<file path="src/rtl/future_seq.sv">
// Control sequencer for the FUTURE full_cir round datapath: accepts a block,
// steps the datapath through NR rounds, captures cip and hands it downstream.
module future_seq #(
    parameter int          NR      = 10,
    parameter logic [63:0] RC_INIT = 64'h1248_2481_4812_8124
) (
    input  logic         clk,
    input  logic         rst_n,
    input  logic         in_valid,
    output logic         in_ready,
    input  logic [63:0]  pt,
    input  logic [127:0] key,
    output logic         out_valid,
    input  logic         out_ready,
    output logic [63:0]  ct,
    input  logic [63:0]  cip,
    output logic         X_en,
    output logic         X_rst,
    output logic         X_sh16,
    output logic         X_sr,
    output logic [63:0]  X_in,
    output logic         K0_en,
    output logic         K0_rst,
    output logic         K1_en,
    output logic         K1_rst,
    output logic         K_sh16,
    output logic         K_sh5,
    output logic [63:0]  K0_in,
    output logic [63:0]  K1_in,
    output logic         RC_en,
    output logic         RC_rst,
    output logic         RC_sh16,
    output logic         RC_sh5,
    output logic [63:0]  RC_in,
    output logic         sm,
    output logic         b0,
    output logic         b1,
    output logic         b2,
    output logic         b3
);

    localparam logic [3:0] NR_L = 4'(NR);

    typedef enum logic [2:0] {
        S_IDLE  = 3'd0,
        S_LOAD  = 3'd1,
        S_ROUND = 3'd2,
        S_CAPT  = 3'd3,
        S_OUT   = 3'd4
    } state_t;

    state_t         state_q, state_d;
    logic [3:0]     rnd_q, rnd_d;
    logic [63:0]    pt_q, pt_d;
    logic [127:0]   key_q, key_d;
    logic [63:0]    ct_q, ct_d;

    always_ff @(posedge clk or negedge rst_n) begin
        if (!rst_n) begin
            state_q <= S_IDLE;
            rnd_q   <= 4'd0;
            pt_q    <= 64'd0;
            key_q   <= 128'd0;
            ct_q    <= 64'd0;
        end else begin
            state_q <= state_d;
            rnd_q   <= rnd_d;
            pt_q    <= pt_d;
            key_q   <= key_d;
            ct_q    <= ct_d;
        end
    end

    always_comb begin
        state_d = state_q;
        rnd_d   = rnd_q;
        pt_d    = pt_q;
        key_d   = key_q;
        ct_d    = ct_q;
        case (state_q)
            S_IDLE: begin
                rnd_d = 4'd0;
                if (in_valid) begin
                    pt_d    = pt;
                    key_d   = key;
                    state_d = S_LOAD;
                end
            end
            S_LOAD: begin
                rnd_d   = 4'd1;
                state_d = S_ROUND;
            end
            S_ROUND: begin
                // The final round hands over to capture; rnd is cleared so it never exceeds NR.
                if (rnd_q >= NR_L) begin
                    rnd_d   = 4'd0;
                    state_d = S_CAPT;
                end else begin
                    rnd_d = rnd_q + 4'd1;
                end
            end
            S_CAPT: begin
                ct_d    = cip;
                state_d = S_OUT;
            end
            S_OUT: begin
                if (out_ready) state_d = S_IDLE;
            end
            default: begin
                rnd_d   = 4'd0;
                state_d = S_IDLE;
            end
        endcase
    end

    always_comb begin
        in_ready  = 1'b0;
        out_valid = 1'b0;
        X_en      = 1'b0;
        X_rst     = 1'b0;
        K0_en     = 1'b0;
        K0_rst    = 1'b0;
        K1_en     = 1'b0;
        K1_rst    = 1'b0;
        K_sh5     = 1'b0;
        RC_en     = 1'b0;
        RC_rst    = 1'b0;
        RC_sh5    = 1'b0;
        sm        = 1'b0;
        case (state_q)
            S_IDLE: in_ready = 1'b1;
            S_LOAD: begin
                X_en   = 1'b1;
                X_rst  = 1'b1;
                K0_en  = 1'b1;
                K0_rst = 1'b1;
                K1_en  = 1'b1;
                K1_rst = 1'b1;
                RC_en  = 1'b1;
                RC_rst = 1'b1;
            end
            S_ROUND: begin
                X_en   = 1'b1;
                K0_en  = 1'b1;
                K1_en  = 1'b1;
                K_sh5  = 1'b1;
                RC_en  = 1'b1;
                RC_sh5 = 1'b1;
                sm     = (rnd_q == NR_L);
            end
            S_OUT:   out_valid = 1'b1;
            default: ;
        endcase
    end

    // Shift-by-16 and inverse controls belong to the decryption sequencer.
    assign X_sh16  = 1'b0;
    assign X_sr    = 1'b0;
    assign K_sh16  = 1'b0;
    assign RC_sh16 = 1'b0;

    assign X_in  = pt_q;
    assign K0_in = key_q[127:64];
    assign K1_in = key_q[63:0];
    assign RC_in = RC_INIT;
    assign ct    = ct_q;
    assign {b3, b2, b1, b0} = rnd_q;

endmodule

</file>
<file path="config.mk">
export PLATFORM = ihp-sg13g2
export DESIGN_NAME = future_seq
export DESIGN_NICKNAME = d
export VERILOG_FILES = /design/src/rtl/future_seq.sv
export SDC_FILE = /design/constraint.sdc
export NUM_CORES = 1
export LEC_CHECK = 0
export BUFFER_PORTS_ARGS = -buffer_cell sg13g2_buf_2
export CAP_MARGIN = 40
export CORE_UTILIZATION = 35
export DETAILED_ROUTE_END_ITERATION = 8
export PLACE_DENSITY_LB_ADDON = 0.08
export SLEW_MARGIN = 10
export SYNTH_ARGS = -nofsm -noshare
export SYNTH_HDL_FRONTEND = slang
export SYNTH_SLANG_ARGS = --single-unit
</file>
<file path="constraint.sdc">
create_clock -name clk -period 0.85 [get_ports clk]
set_input_delay 0.085 -clock clk [delete_from_list [all_inputs] [get_ports clk]]
set_output_delay 0.085 -clock clk [all_outputs]
set_load 0.01 [all_outputs]
</file>
==> qor.txt, run 1 <==
Final wirelength -> 54.7 mm
R2R Setup Slk -> -0.32 ns
Startpoint Class -> flop
Final min period -> 1.20 ns
Crit path required time -> 0.76 ns
Initial antenna violation count -> 0
Worst Setup End Kind -> output port
Synth warn -> 1
Worst hold start -> in_valid
Synth unique cells -> 28
Starting density of the core -> 35.5%
Area after DPL -> 0.0252 mm²
Vias per cell -> 5.07
PortBufs -> 532
DRT antenna net count -> 0
Area leader, netlist -> dfrbpq_1
Synth Flop Type -> dfrbpq_1
Residual DRC -> 0
FP Rows -> 62
Pins over their fanout limit -> 0
DIE AREA -> 0.0740 mm²
Worst slew margin relative to its limit -> 92.3%
Clock Pin Slew Worst Setup and Hold Paths -> 0.03 ns
Die width -> 272 µm
Routed vias -> 8324
Unrepaired setup endpoints after global routing -> yes
Clock skew -> 0.00842 ns
Final setup fails -> 273
Most numerous cell in the Yosys netlist -> dfrbpq_1
Fill cell count -> 2712
N_taps -> 0
Ratio of cells with drive above 1 in the final layout -> 43.2%
Gpl congestion -> 0.628
CTS tree -> done
P_leak -> 1800 nW
Slew @ Worst Pin -> 0.194 ns
CTS Sinks -> 263
Fin worst setup slack -> -0.351 ns
Root Driver -> buf_8
Final Cycle Share -> 141%
Power per Cell Area -> 1760 mW/mm²
Worst-path fanout max -> 3
Synthesized cell area -> 0.0197 mm²
Cell area after layout -> 0.0324 mm²
Nets@finish -> 1895
Fmax achieved -> 0.833 GHz
Kind of critical path -> reg -> out
Total track usage -> 9.24%
R2R Path Start -> state_q[2]
Core footprint -> 0.0555 mm²
# IOs -> 601
Routed wl Metal4 -> 269 µm
Average instance area after synthesis -> 29.0 µm²
Largest net degree at the start of global routing -> 9
Max Cap Viol -> 0
Initial DRC count -> 340
R2r endpoint -> X_in[17]
Post-synthesis sequential area ratio -> 65.5%
CTS Buf Count -> 42
# placed instances -> 1298
Clock Tree Buf Depth -> 3
Status -> finished with violations
Hpwl dp -> 41.9 mm
Util after Layout -> 58.3%
TritonRoute pass-1 iters -> 4
Synth-to-Final Area Change -> 64.5%
Synth top area share -> 65.5%
Clock Latency Late Sink -> 0.30 ns
Cells after Synth -> 679
Final Instance Count excl. Fillers -> 1641
Die H -> 272 µm
# diodes -> 0
First-pass GRT wire length -> 77.2 mm
Worst Path Arrival -> 1.12 ns
Vias in the first global route -> 9712
Cells on Worst Hold Path -> 5
Wire length on Metal3 -> 27.0 mm
Final Max Tran Viols -> 0
Most frequent cells after synthesis -> dfrbpq_1, mux2_1, buf_1
GRT overflow -> 0
Synthesized flop and latch total -> 263
Hold Path Sink -> state_q[0]
Drt wl/cell -> 33.4 µm
Ranking of synthesized cells by area -> dfrbpq_1, mux2_1, buf_16
Min-delay worst type -> in -> reg
H-Tree Depth -> 3
Wl on Metal2 -> 27.5 mm
Final hold vios -> 0
Worst VDD drop -> 0.0212 V
Failing checks -> negative setup slack
Reg2Reg Depth -> 8
report_power, final:
| part | total (mW) | internal (mW) | switching (mW) |
|---|---|---|---|
| clock network | 11.3 | 7.59 | 3.70 |
| logic | 18.3 | 11.3 | 7.03 |
| registers | 27.5 | 25.3 | 2.15 |
| total | 57.0 | 44.2 | 12.9 |
cell families after synthesis:
| kind of cell | Yosys count | share of synthesized area (%) |
|---|---|---|
| DFF | 263 | 65.5 |
| muxes | 257 | 23.7 |
| buffers and inverters | 114 | 8.49 |
| and+or+nand+nor | 37 | 1.89 |
| AOI/OAI and AO/OA | 6 | 0.323 |
| other | 2 | 0.0738 |
state kept, by name, indices dropped and copies added (netlist names):
signal / flops
rnd_q: 4
state_q: 3
ct: 64
key_q: 128
X_in: 64
routing by layer:
metal   vias to the layer above  global-route usage, %  share of wire (%)
Metal3                       39                   16.5                 49
Metal5                        -                      0             0.0055
Metal1                     4363                      -                  -
Metal4                        2                      0               0.49
Metal2                     3920                   20.8                 50
timing repair:
action                                  CTS  global route
endpoints found under the setup margin  274           280
endpoints found under the hold margin   257             0
pin swaps                                 9             8
resized for setup                        65            21
setup buffers                            31            20
hold buffers                            257             0
stage by stage:
step	power, mW	hold slack (ns)	setup TNS (ns)	worst slack [ns]
2_1_floorplan	36.2	0.167	-33.20	-0.161
3_3_place_gp	43.6	0.241	-22.49	-0.135
3_5_place_dp	43.6	0.251	-25.27	-0.157
4_1_cts	57.0	0.0896	-47.20	-0.333
5_1_grt	59.4	0.105	-91.13	-0.441
6_report	57.0	0.106	-73.90	-0.351
cell type report:
cell class	instances	area [µm²]	area share (%)
clock buffers	49	2030	6.26
inverters	4	21.8	0.0673
clock inverters	1	5.44	0.0168
flip-flops and latches	263	12900	39.9
repair buffers	956	11800	36.5
multi-input cells	300	5120	15.8
tie cells	68	494	1.53
cell usage in the layout (no fill, tap or decap), drive strengths merged:
master / count
buf: 748
dfrbpq: 263
mux2: 257
dlygate4sd3: 257
tielo: 52
tiehi: 16
nand3: 7
nand3b: 6
inv: 5
or2: 4
nor2: 4
nand2: 4
nor3: 3
nand2b: 3
o21ai: 2
nand4: 2
a21o: 2
nor2b: 2
and4: 1
a21oi: 1
a22oi: 1
or4: 1
critical path: stages, from the launching register on:
cell and delay, ns:
dfrbpq_2 0.19, buf_8 0.08, nand2b_2 0.11, nor2_2 0.09, buf_2 0.11, buf_1 0.07, buf_2 0.08, buf_2 0.08
how the worst max path moves through the flow:
stage               startpoint  endpoint  cells past startpoint
global route        state_q[2]     K_sh5                      7
finish              state_q[2]     K_sh5                      7
global placement    state_q[1]  X_in[18]                      6
detailed placement  state_q[1]  X_in[17]                      6
CTS                 state_q[2]      X_en                      6
floorplan           state_q[0]  X_in[42]                      6
(Power assumes the default switching activity.)
==> inputs of run 2 (changes only) <==
--- a/config.mk
+++ b/config.mk
@@ -8,9 +8,9 @@
 export BUFFER_PORTS_ARGS = -buffer_cell sg13g2_buf_2
 export CAP_MARGIN = 40
 export CORE_UTILIZATION = 35
+export CTS_BUF_LIST = sg13g2_buf_4
 export DETAILED_ROUTE_END_ITERATION = 8
 export PLACE_DENSITY_LB_ADDON = 0.08
-export SLEW_MARGIN = 10
 export SYNTH_ARGS = -nofsm -noshare
 export SYNTH_HDL_FRONTEND = slang
 export SYNTH_SLANG_ARGS = --single-unit
==> run 2 against run 1 <==
Compared with the run above:
- sequential power barely moved
- global-route usage about the same
- the run still ends with negative setup slack unresolved
- critical path type unchanged
- critical endpoint is now K1_en
- flip-flop and latch count unchanged
- largest power group unchanged
==> qor.txt, run 2 (same netlist as run 1, synthesis figures left out) <==
Most frequent cells in the layout -> buf_2, dlygate4sd3_1, dfrbpq_1, mux2_1, buf_4 (was buf_2, dfrbpq_1, mux2_1, dlygate4sd3_1, buf_8)
Final wirelength -> 54.5 mm (was 54.7 mm)
Status -> finished with violations (unchanged)
Final Cycle Share -> 154% (was 141%)
First-pass GRT wire length -> 77.0 mm (was 77.2 mm)
Starting density of the core -> 35.5% (unchanged)
P_leak -> 1830 nW (was 1800 nW)
# IOs -> 601 (unchanged)
Worst slew margin relative to its limit -> 92.4% (was 92.3%)
Final setup fails -> 275 (was 273)
Worst Path Arrival -> 1.23 ns (was 1.12 ns)
N_taps -> 0 (unchanged)
Unrepaired setup endpoints after global routing -> yes (unchanged)
Area after DPL -> 0.0252 mm² (unchanged)
Initial DRC count -> 333 (was 340)
Die width -> 272 µm (unchanged)
Worst-path fanout max -> 4 (was 3)
Most common cell after layout, fill and taps aside -> buf_2 (unchanged)
Worst Setup End Kind -> output port (unchanged)
FP Rows -> 62 (unchanged)
Largest net degree at the start of global routing -> 9 (unchanged)
Power per Cell Area -> 1640 mW/mm² (was 1760 mW/mm²)
Failing checks -> negative setup slack (unchanged)
Fin worst setup slack -> -0.463 ns (was -0.351 ns)
Max incr delay on CP -> 0.20 ns (was 0.19 ns)
Clock Pin Slew Worst Setup and Hold Paths -> 0.05 ns (was 0.03 ns)
Drt wl/cell -> 32.7 µm (was 33.4 µm)
Fill cell count -> 2836 (was 2712)
GRT overflow -> 0 (unchanged)
Clock Latency Late Sink -> 0.40 ns (was 0.30 ns)
Total power -> 51.1 mW (was 57.0 mW)
Total track usage -> 9.20% (was 9.24%)
Routed wl Metal4 -> 272 µm (was 269 µm)
TritonRoute pass-1 iters -> 4 (unchanged)
Vias per cell -> 5.07 (about the same)
PortBufs -> 532 (unchanged)
Fmax achieved -> 0.762 GHz (was 0.833 GHz)
Final hold vios -> 0 (unchanged)
Worst path cell trace -> buf_8 -> nand2b_1 -> nor2_2 -> buf_2 -> buf_8 -> or2_1 -> buf_2 (was buf_8 -> nand2b_2 -> nor2_2 -> buf_2 -> buf_1 -> buf_2 -> buf_2)
CTS tree -> done (unchanged)
Largest register FFs -> 128 (unchanged)
CTS Sinks -> 263 (unchanged)
Pins over their fanout limit -> 0 (unchanged)
Final Max Tran Viols -> 0 (unchanged)
DIE AREA -> 0.0740 mm² (unchanged)
Kind of critical path -> reg -> out (unchanged)
Root Driver -> buf_4 (was buf_8)
Top Family by Delay on Critical Path -> buffers and inverters (unchanged)
CP max-delay cell -> dfrbpq_2 (unchanged)
Routed vias -> 8435 (was 8324)
H-Tree Depth -> 3 (unchanged)
Wire length on Metal3 -> 26.9 mm (was 27.0 mm)
Cell area after layout -> 0.0311 mm² (was 0.0324 mm²)
DRT antenna net count -> 0 (unchanged)
Slew @ Worst Pin -> 0.189 ns (was 0.194 ns)
Sum of buffers and inverters on the critical path -> 4 (was 5)
Hpwl dp -> 41.9 mm (unchanged)
Initial antenna violation count -> 0 (unchanged)
Die H -> 272 µm (unchanged)
Nets@finish -> 1899 (was 1895)
Crit path required time -> 0.76 ns (about the same)
Final min period -> 1.31 ns (was 1.20 ns)
Worst VDD drop -> 0.0203 V (was 0.0212 V)
# diodes -> 0 (unchanged)
Wl on Metal2 -> 27.3 mm (was 27.5 mm)
Min-delay worst type -> in -> async (was in -> reg)
Core footprint -> 0.0555 mm² (unchanged)
Residual DRC -> 0 (unchanged)
Ratio of cells with drive above 1 in the final layout -> 43.0% (was 43.2%)
Hold_ws -> 0.0408 ns (was 0.106 ns)
Biggest register -> key_q (unchanged)
Gpl congestion -> 0.628 (unchanged)
Startpoint Class -> flop (unchanged)
Max Cap Viol -> 0 (unchanged)
Clock Tree Buf Depth -> 3 (unchanged)
Synth-to-Final Area Change -> 58.3% (was 64.5%)
Clock skew -> 0.0133 ns (was 0.00842 ns)
CTS Buf Count -> 55 (was 42)
Vias in the first global route -> 9784 (was 9712)
## run 2: power breakdown
| group | total (mW) | internal [mW] | switching [mW] |
|---|---|---|---|
| registers | 27.4 | 25.2 | 2.14 |
| logic | 18.1 | 11.1 | 7.01 |
| clock network | 5.62 | 2.58 | 3.04 |
## run 2: path summary, 6_finish.rpt
kind,startpoint,slack (ns),depth (start not counted),end
max,state_q[2],-0.46,7,K1_en
min,rst_n,0.04,2,X_in[63]
max reg2reg,state_q[2],-0.44,14,state_q[1]
min reg2reg,ct[53],0.32,1,ct[53]
max in group asynchronous,rst_n,0.44,3,key_q[117]
min in group clk,out_ready,0.23,3,state_q[2]
## run 2: routing by layer
layer | track usage [%] | share of wire [%] | vias up
Metal1 | - | - | 4390
Metal2 | 20.8 | 50 | 4000
Metal3 | 16.3 | 49 | 45
Metal4 | 0 | 0.50 | 0
Metal5 | 0 | 0 | -
## run 2: timing repair
item,in CTS,in global routing
endpoints found under the setup margin,276,348
pin swaps,9,4
endpoints found under the hold margin,258,0
hold buffers,258,0
setup buffers,28,3
gates resized for setup,59,13
## run 2: stage by stage
step / utilization (%) / worst slack, ns / cells / setup TNS, ns
detailed placement: 45.4 / -0.157 / 1298 / -25.27
global route: 56.1 / -0.568 / 1665 / -77.13
CTS: 56.0 / -0.432 / 1665 / -52.68
floorplan: - / -0.161 / 745 / -33.20
global placement: 45.4 / -0.135 / 1298 / -22.49
finish: 56.1 / -0.463 / 1665 / -62.59
## run 2: layout make-up
class,instances,area (µm²),area share (%)
Tie cell,68,494,1.58
Clock buffer,57,827,2.66
Multi-Input combinational cell,300,5110,16.4
Sequential cell,263,12900,41.4
Clock inverter,26,161,0.519
Inverter,4,21.8,0.0699
Timing Repair Buffer,947,11600,37.3
==> inputs of run 3 (changes only) <==
--- a/config.mk
+++ b/config.mk
@@ -8,7 +8,7 @@
 export BUFFER_PORTS_ARGS = -buffer_cell sg13g2_buf_2
 export CAP_MARGIN = 40
 export CORE_UTILIZATION = 35
-export CTS_BUF_LIST = sg13g2_buf_4
+export CTS_BUF_LIST = sg13g2_buf_8
 export DETAILED_ROUTE_END_ITERATION = 8
 export PLACE_DENSITY_LB_ADDON = 0.08
 export SYNTH_ARGS = -nofsm -noshare
==> run 3 against run 2 <==
Compared with the run above:
- the flow still finishes with violations (negative setup slack)
- design area grew 0.85%
- power grew 3.6%
- worst setup slack gained 0.12 ns
- first-iteration DRC count grew 8.4%
- flip-flop and latch count is the same
- die area is the same
- clock power grew 31%
- combinational power is essentially flat
- core utilization grew 0.48 points
- sequential power is essentially flat
- final cell count shrank 1.6%
- largest cell class unchanged
==> qor.txt, run 3 (same netlist as run 1, synthesis figures left out) <==
Status -> finished with violations (unchanged)
Failing checks -> negative setup slack (unchanged)
Fmax achieved -> 0.841 GHz (was 0.762 GHz)
Metal3 usage -> 16.5% (was 16.3%)
P_int -> 40.6 mW (was 38.9 mW)
Final Instance Count excl. Fillers -> 1639 (was 1665)
Crit path required time -> 1.01 ns (was 0.76 ns)
Vias in the first global route -> 9700 (was 9784)
Util after Layout -> 56.6% (was 56.1%)
Clock skew -> 0.00783 ns (was 0.0133 ns)
Initial antenna violation count -> 0 (unchanged)
Largest register FFs -> 128 (unchanged)
Die H -> 272 µm (unchanged)
Net Sw Frac -> 23.2% (was 23.9%)
Total track usage -> 9.21% (was 9.20%)
First-pass GRT wire length -> 76.8 mm (was 77.0 mm)
Pins over their fanout limit -> 0 (unchanged)
Kind of critical path -> reg -> reg (was reg -> out)
Vias per cell -> 5.08 (was 5.07)
Min-delay worst type -> in -> reg (was in -> async)
Combinational power share -> 34.2% (was 35.5%)
Core footprint -> 0.0555 mm² (unchanged)
CTS Sinks -> 263 (unchanged)
DIE AREA -> 0.0740 mm² (unchanged)
Top Usage Layer GRT -> Metal2 (unchanged)
DRT antenna net count -> 0 (unchanged)
Residual DRC -> 0 (unchanged)
Seq pwr share -> 51.8% (was 53.5%)
Final setup fails -> 275 (unchanged)
Sum Neg Setup Slack -> -75.60 ns (was -62.59 ns)
P_leak -> 1830 nW (about the same)
Cells on Worst Hold Path -> 5
TritonRoute pass-1 iters -> 4 (unchanged)
Power per Cell Area -> 1680 mW/mm² (was 1640 mW/mm²)
Clock Pin Slew Worst Setup and Hold Paths -> 0.04 ns (was 0.05 ns)
Final Max Tran Viols -> 0 (unchanged)
Pre-CTS setup slack -> -0.157 ns (unchanged)
Final min period -> 1.19 ns (was 1.31 ns)
Hpwl dp -> 41.9 mm (unchanged)
Clock share of power -> 14.0% (was 11.0%)
GRT overflow -> 0 (unchanged)
Final wirelength -> 54.4 mm (was 54.5 mm)
Largest net degree at the start of global routing -> 9 (unchanged)
Reg2Reg Depth -> 8 (was 14)
Drt wl/cell -> 33.2 µm (was 32.7 µm)
Final Cycle Share -> 140% (was 154%)
Clock Tree Buf Depth -> 3 (unchanged)
Clock Latency Late Sink -> 0.28 ns (was 0.40 ns)
# placed instances -> 1298 (unchanged)
# diodes -> 0 (unchanged)
Metal2 usage -> 20.6% (was 20.8%)
Nets@finish -> 1893 (was 1899)
Worst Setup End Kind -> flop (was output port)
Worst Path Arrival -> 1.35 ns (was 1.23 ns)
Max Cap Viol -> 0 (unchanged)
N_taps -> 0 (unchanged)
PortBufs -> 532 (unchanged)
Fin worst setup slack -> -0.339 ns (was -0.463 ns)
Net Sw Power -> 12.3 mW (was 12.2 mW)
Routed vias -> 8321 (was 8435)
Gpl congestion -> 0.628 (unchanged)
Metal4 Resource Use GR -> 0.0928% (was 0%)
FP Rows -> 62 (unchanged)
Startpoint Class -> flop (unchanged)
Slew @ Worst Pin -> 0.193 ns (was 0.189 ns)
# IOs -> 601 (unchanged)
Synth-to-Final Area Change -> 59.7% (was 58.3%)
Worst VDD drop -> 0.0387 V (was 0.0203 V)
Starting density of the core -> 35.5% (unchanged)
Biggest register -> key_q (unchanged)
Unrepaired setup endpoints after global routing -> yes (unchanged)
CTS tree -> done (unchanged)
CTS Buf Count -> 42 (was 55)
Root Driver -> buf_8 (was buf_4)
Ratio of cells with drive above 1 in the final layout -> 42.7% (was 43.0%)
Worst-path fanout max -> 8 (was 4)
H-Tree Depth -> 3 (unchanged)
Total power -> 52.9 mW (was 51.1 mW)
Initial DRC count -> 361 (was 333)
Most frequent cells in the layout -> buf_2, dfrbpq_1, mux2_1, dlygate4sd3_1, buf_8 (was buf_2, dlygate4sd3_1, dfrbpq_1, mux2_1, buf_4)
Die width -> 272 µm (unchanged)
Most common cell after layout, fill and taps aside -> buf_2 (unchanged)
Worst slew margin relative to its limit -> 92.3% (was 92.4%)
Final hold vios -> 0 (unchanged)
run 3: metrics by stage:
stage | instance area, µm² | hold WS, ns
3_5_place_dp | 25200 | 0.251
3_3_place_gp | 25200 | 0.241
2_1_floorplan | 20200 | 0.167
5_1_grt | 31400 | 0.119
4_1_cts | 31100 | 0.105
6_report | 31400 | 0.126
run 3: per-layer routing:
metal,share of wire [%],routed length (µm)
Metal4,0.49,265
Metal2,50,27200
Metal3,50,26900
Metal5,0,0
run 3: cell type report:
cell class | instances | area [µm²]
Fill cell | 2796 | 24100
Multi-Input combinational cell | 300 | 5110
Inverter | 4 | 21.8
Timing Repair Buffer | 954 | 11700
Clock buffer | 49 | 1160
Clock inverter | 1 | 5.44
Sequential cell | 263 | 12900
Tie cell | 68 | 494
run 3: worst max-delay path: stages, from the launching register on:
cell      delay [ns]
dfrbpq_2        0.19
buf_1           0.09
buf_8           0.08
nor3_2          0.13
nand2_2         0.13
buf_16          0.13
buf_16          0.09
buf_8           0.09
mux2_1          0.14
run 3: power by group through the flow:
stage	Sequential, mW	Clock [mW]	Combinational (mW)
2_1_floorplan	28.3	0	7.88
3_3_place_gp	27.6	0	16.0
3_5_place_dp	27.5	0	16.1
4_1_cts	27.4	7.52	17.8
5_1_grt	28.0	8.01	19.3
6_report	27.4	7.38	18.1
run 3: what timing repair did:
item                                    in CTS  in global routing
pin swaps                                    9                  7
hold buffers                               257                  0
endpoints found under the setup margin     275                279
gates cloned                                 0                  0
setup buffers                               22                 16
resized for setup                           52                 24
endpoints found under the hold margin      257                  0
run 3: final timing paths:
check	from	end	slack (ns)
setup / recovery	state_q[2]	X_in[16]	-0.34
hold / removal	in_valid	state_q[0]	0.13
setup reg to reg	state_q[2]	X_in[16]	-0.34
hold reg to reg	key_q[3]	key_q[3]	0.31
max in group asynchronous	rst_n	key_q[117]	0.33
min in group asynchronous	rst_n	X_in[63]	0.15
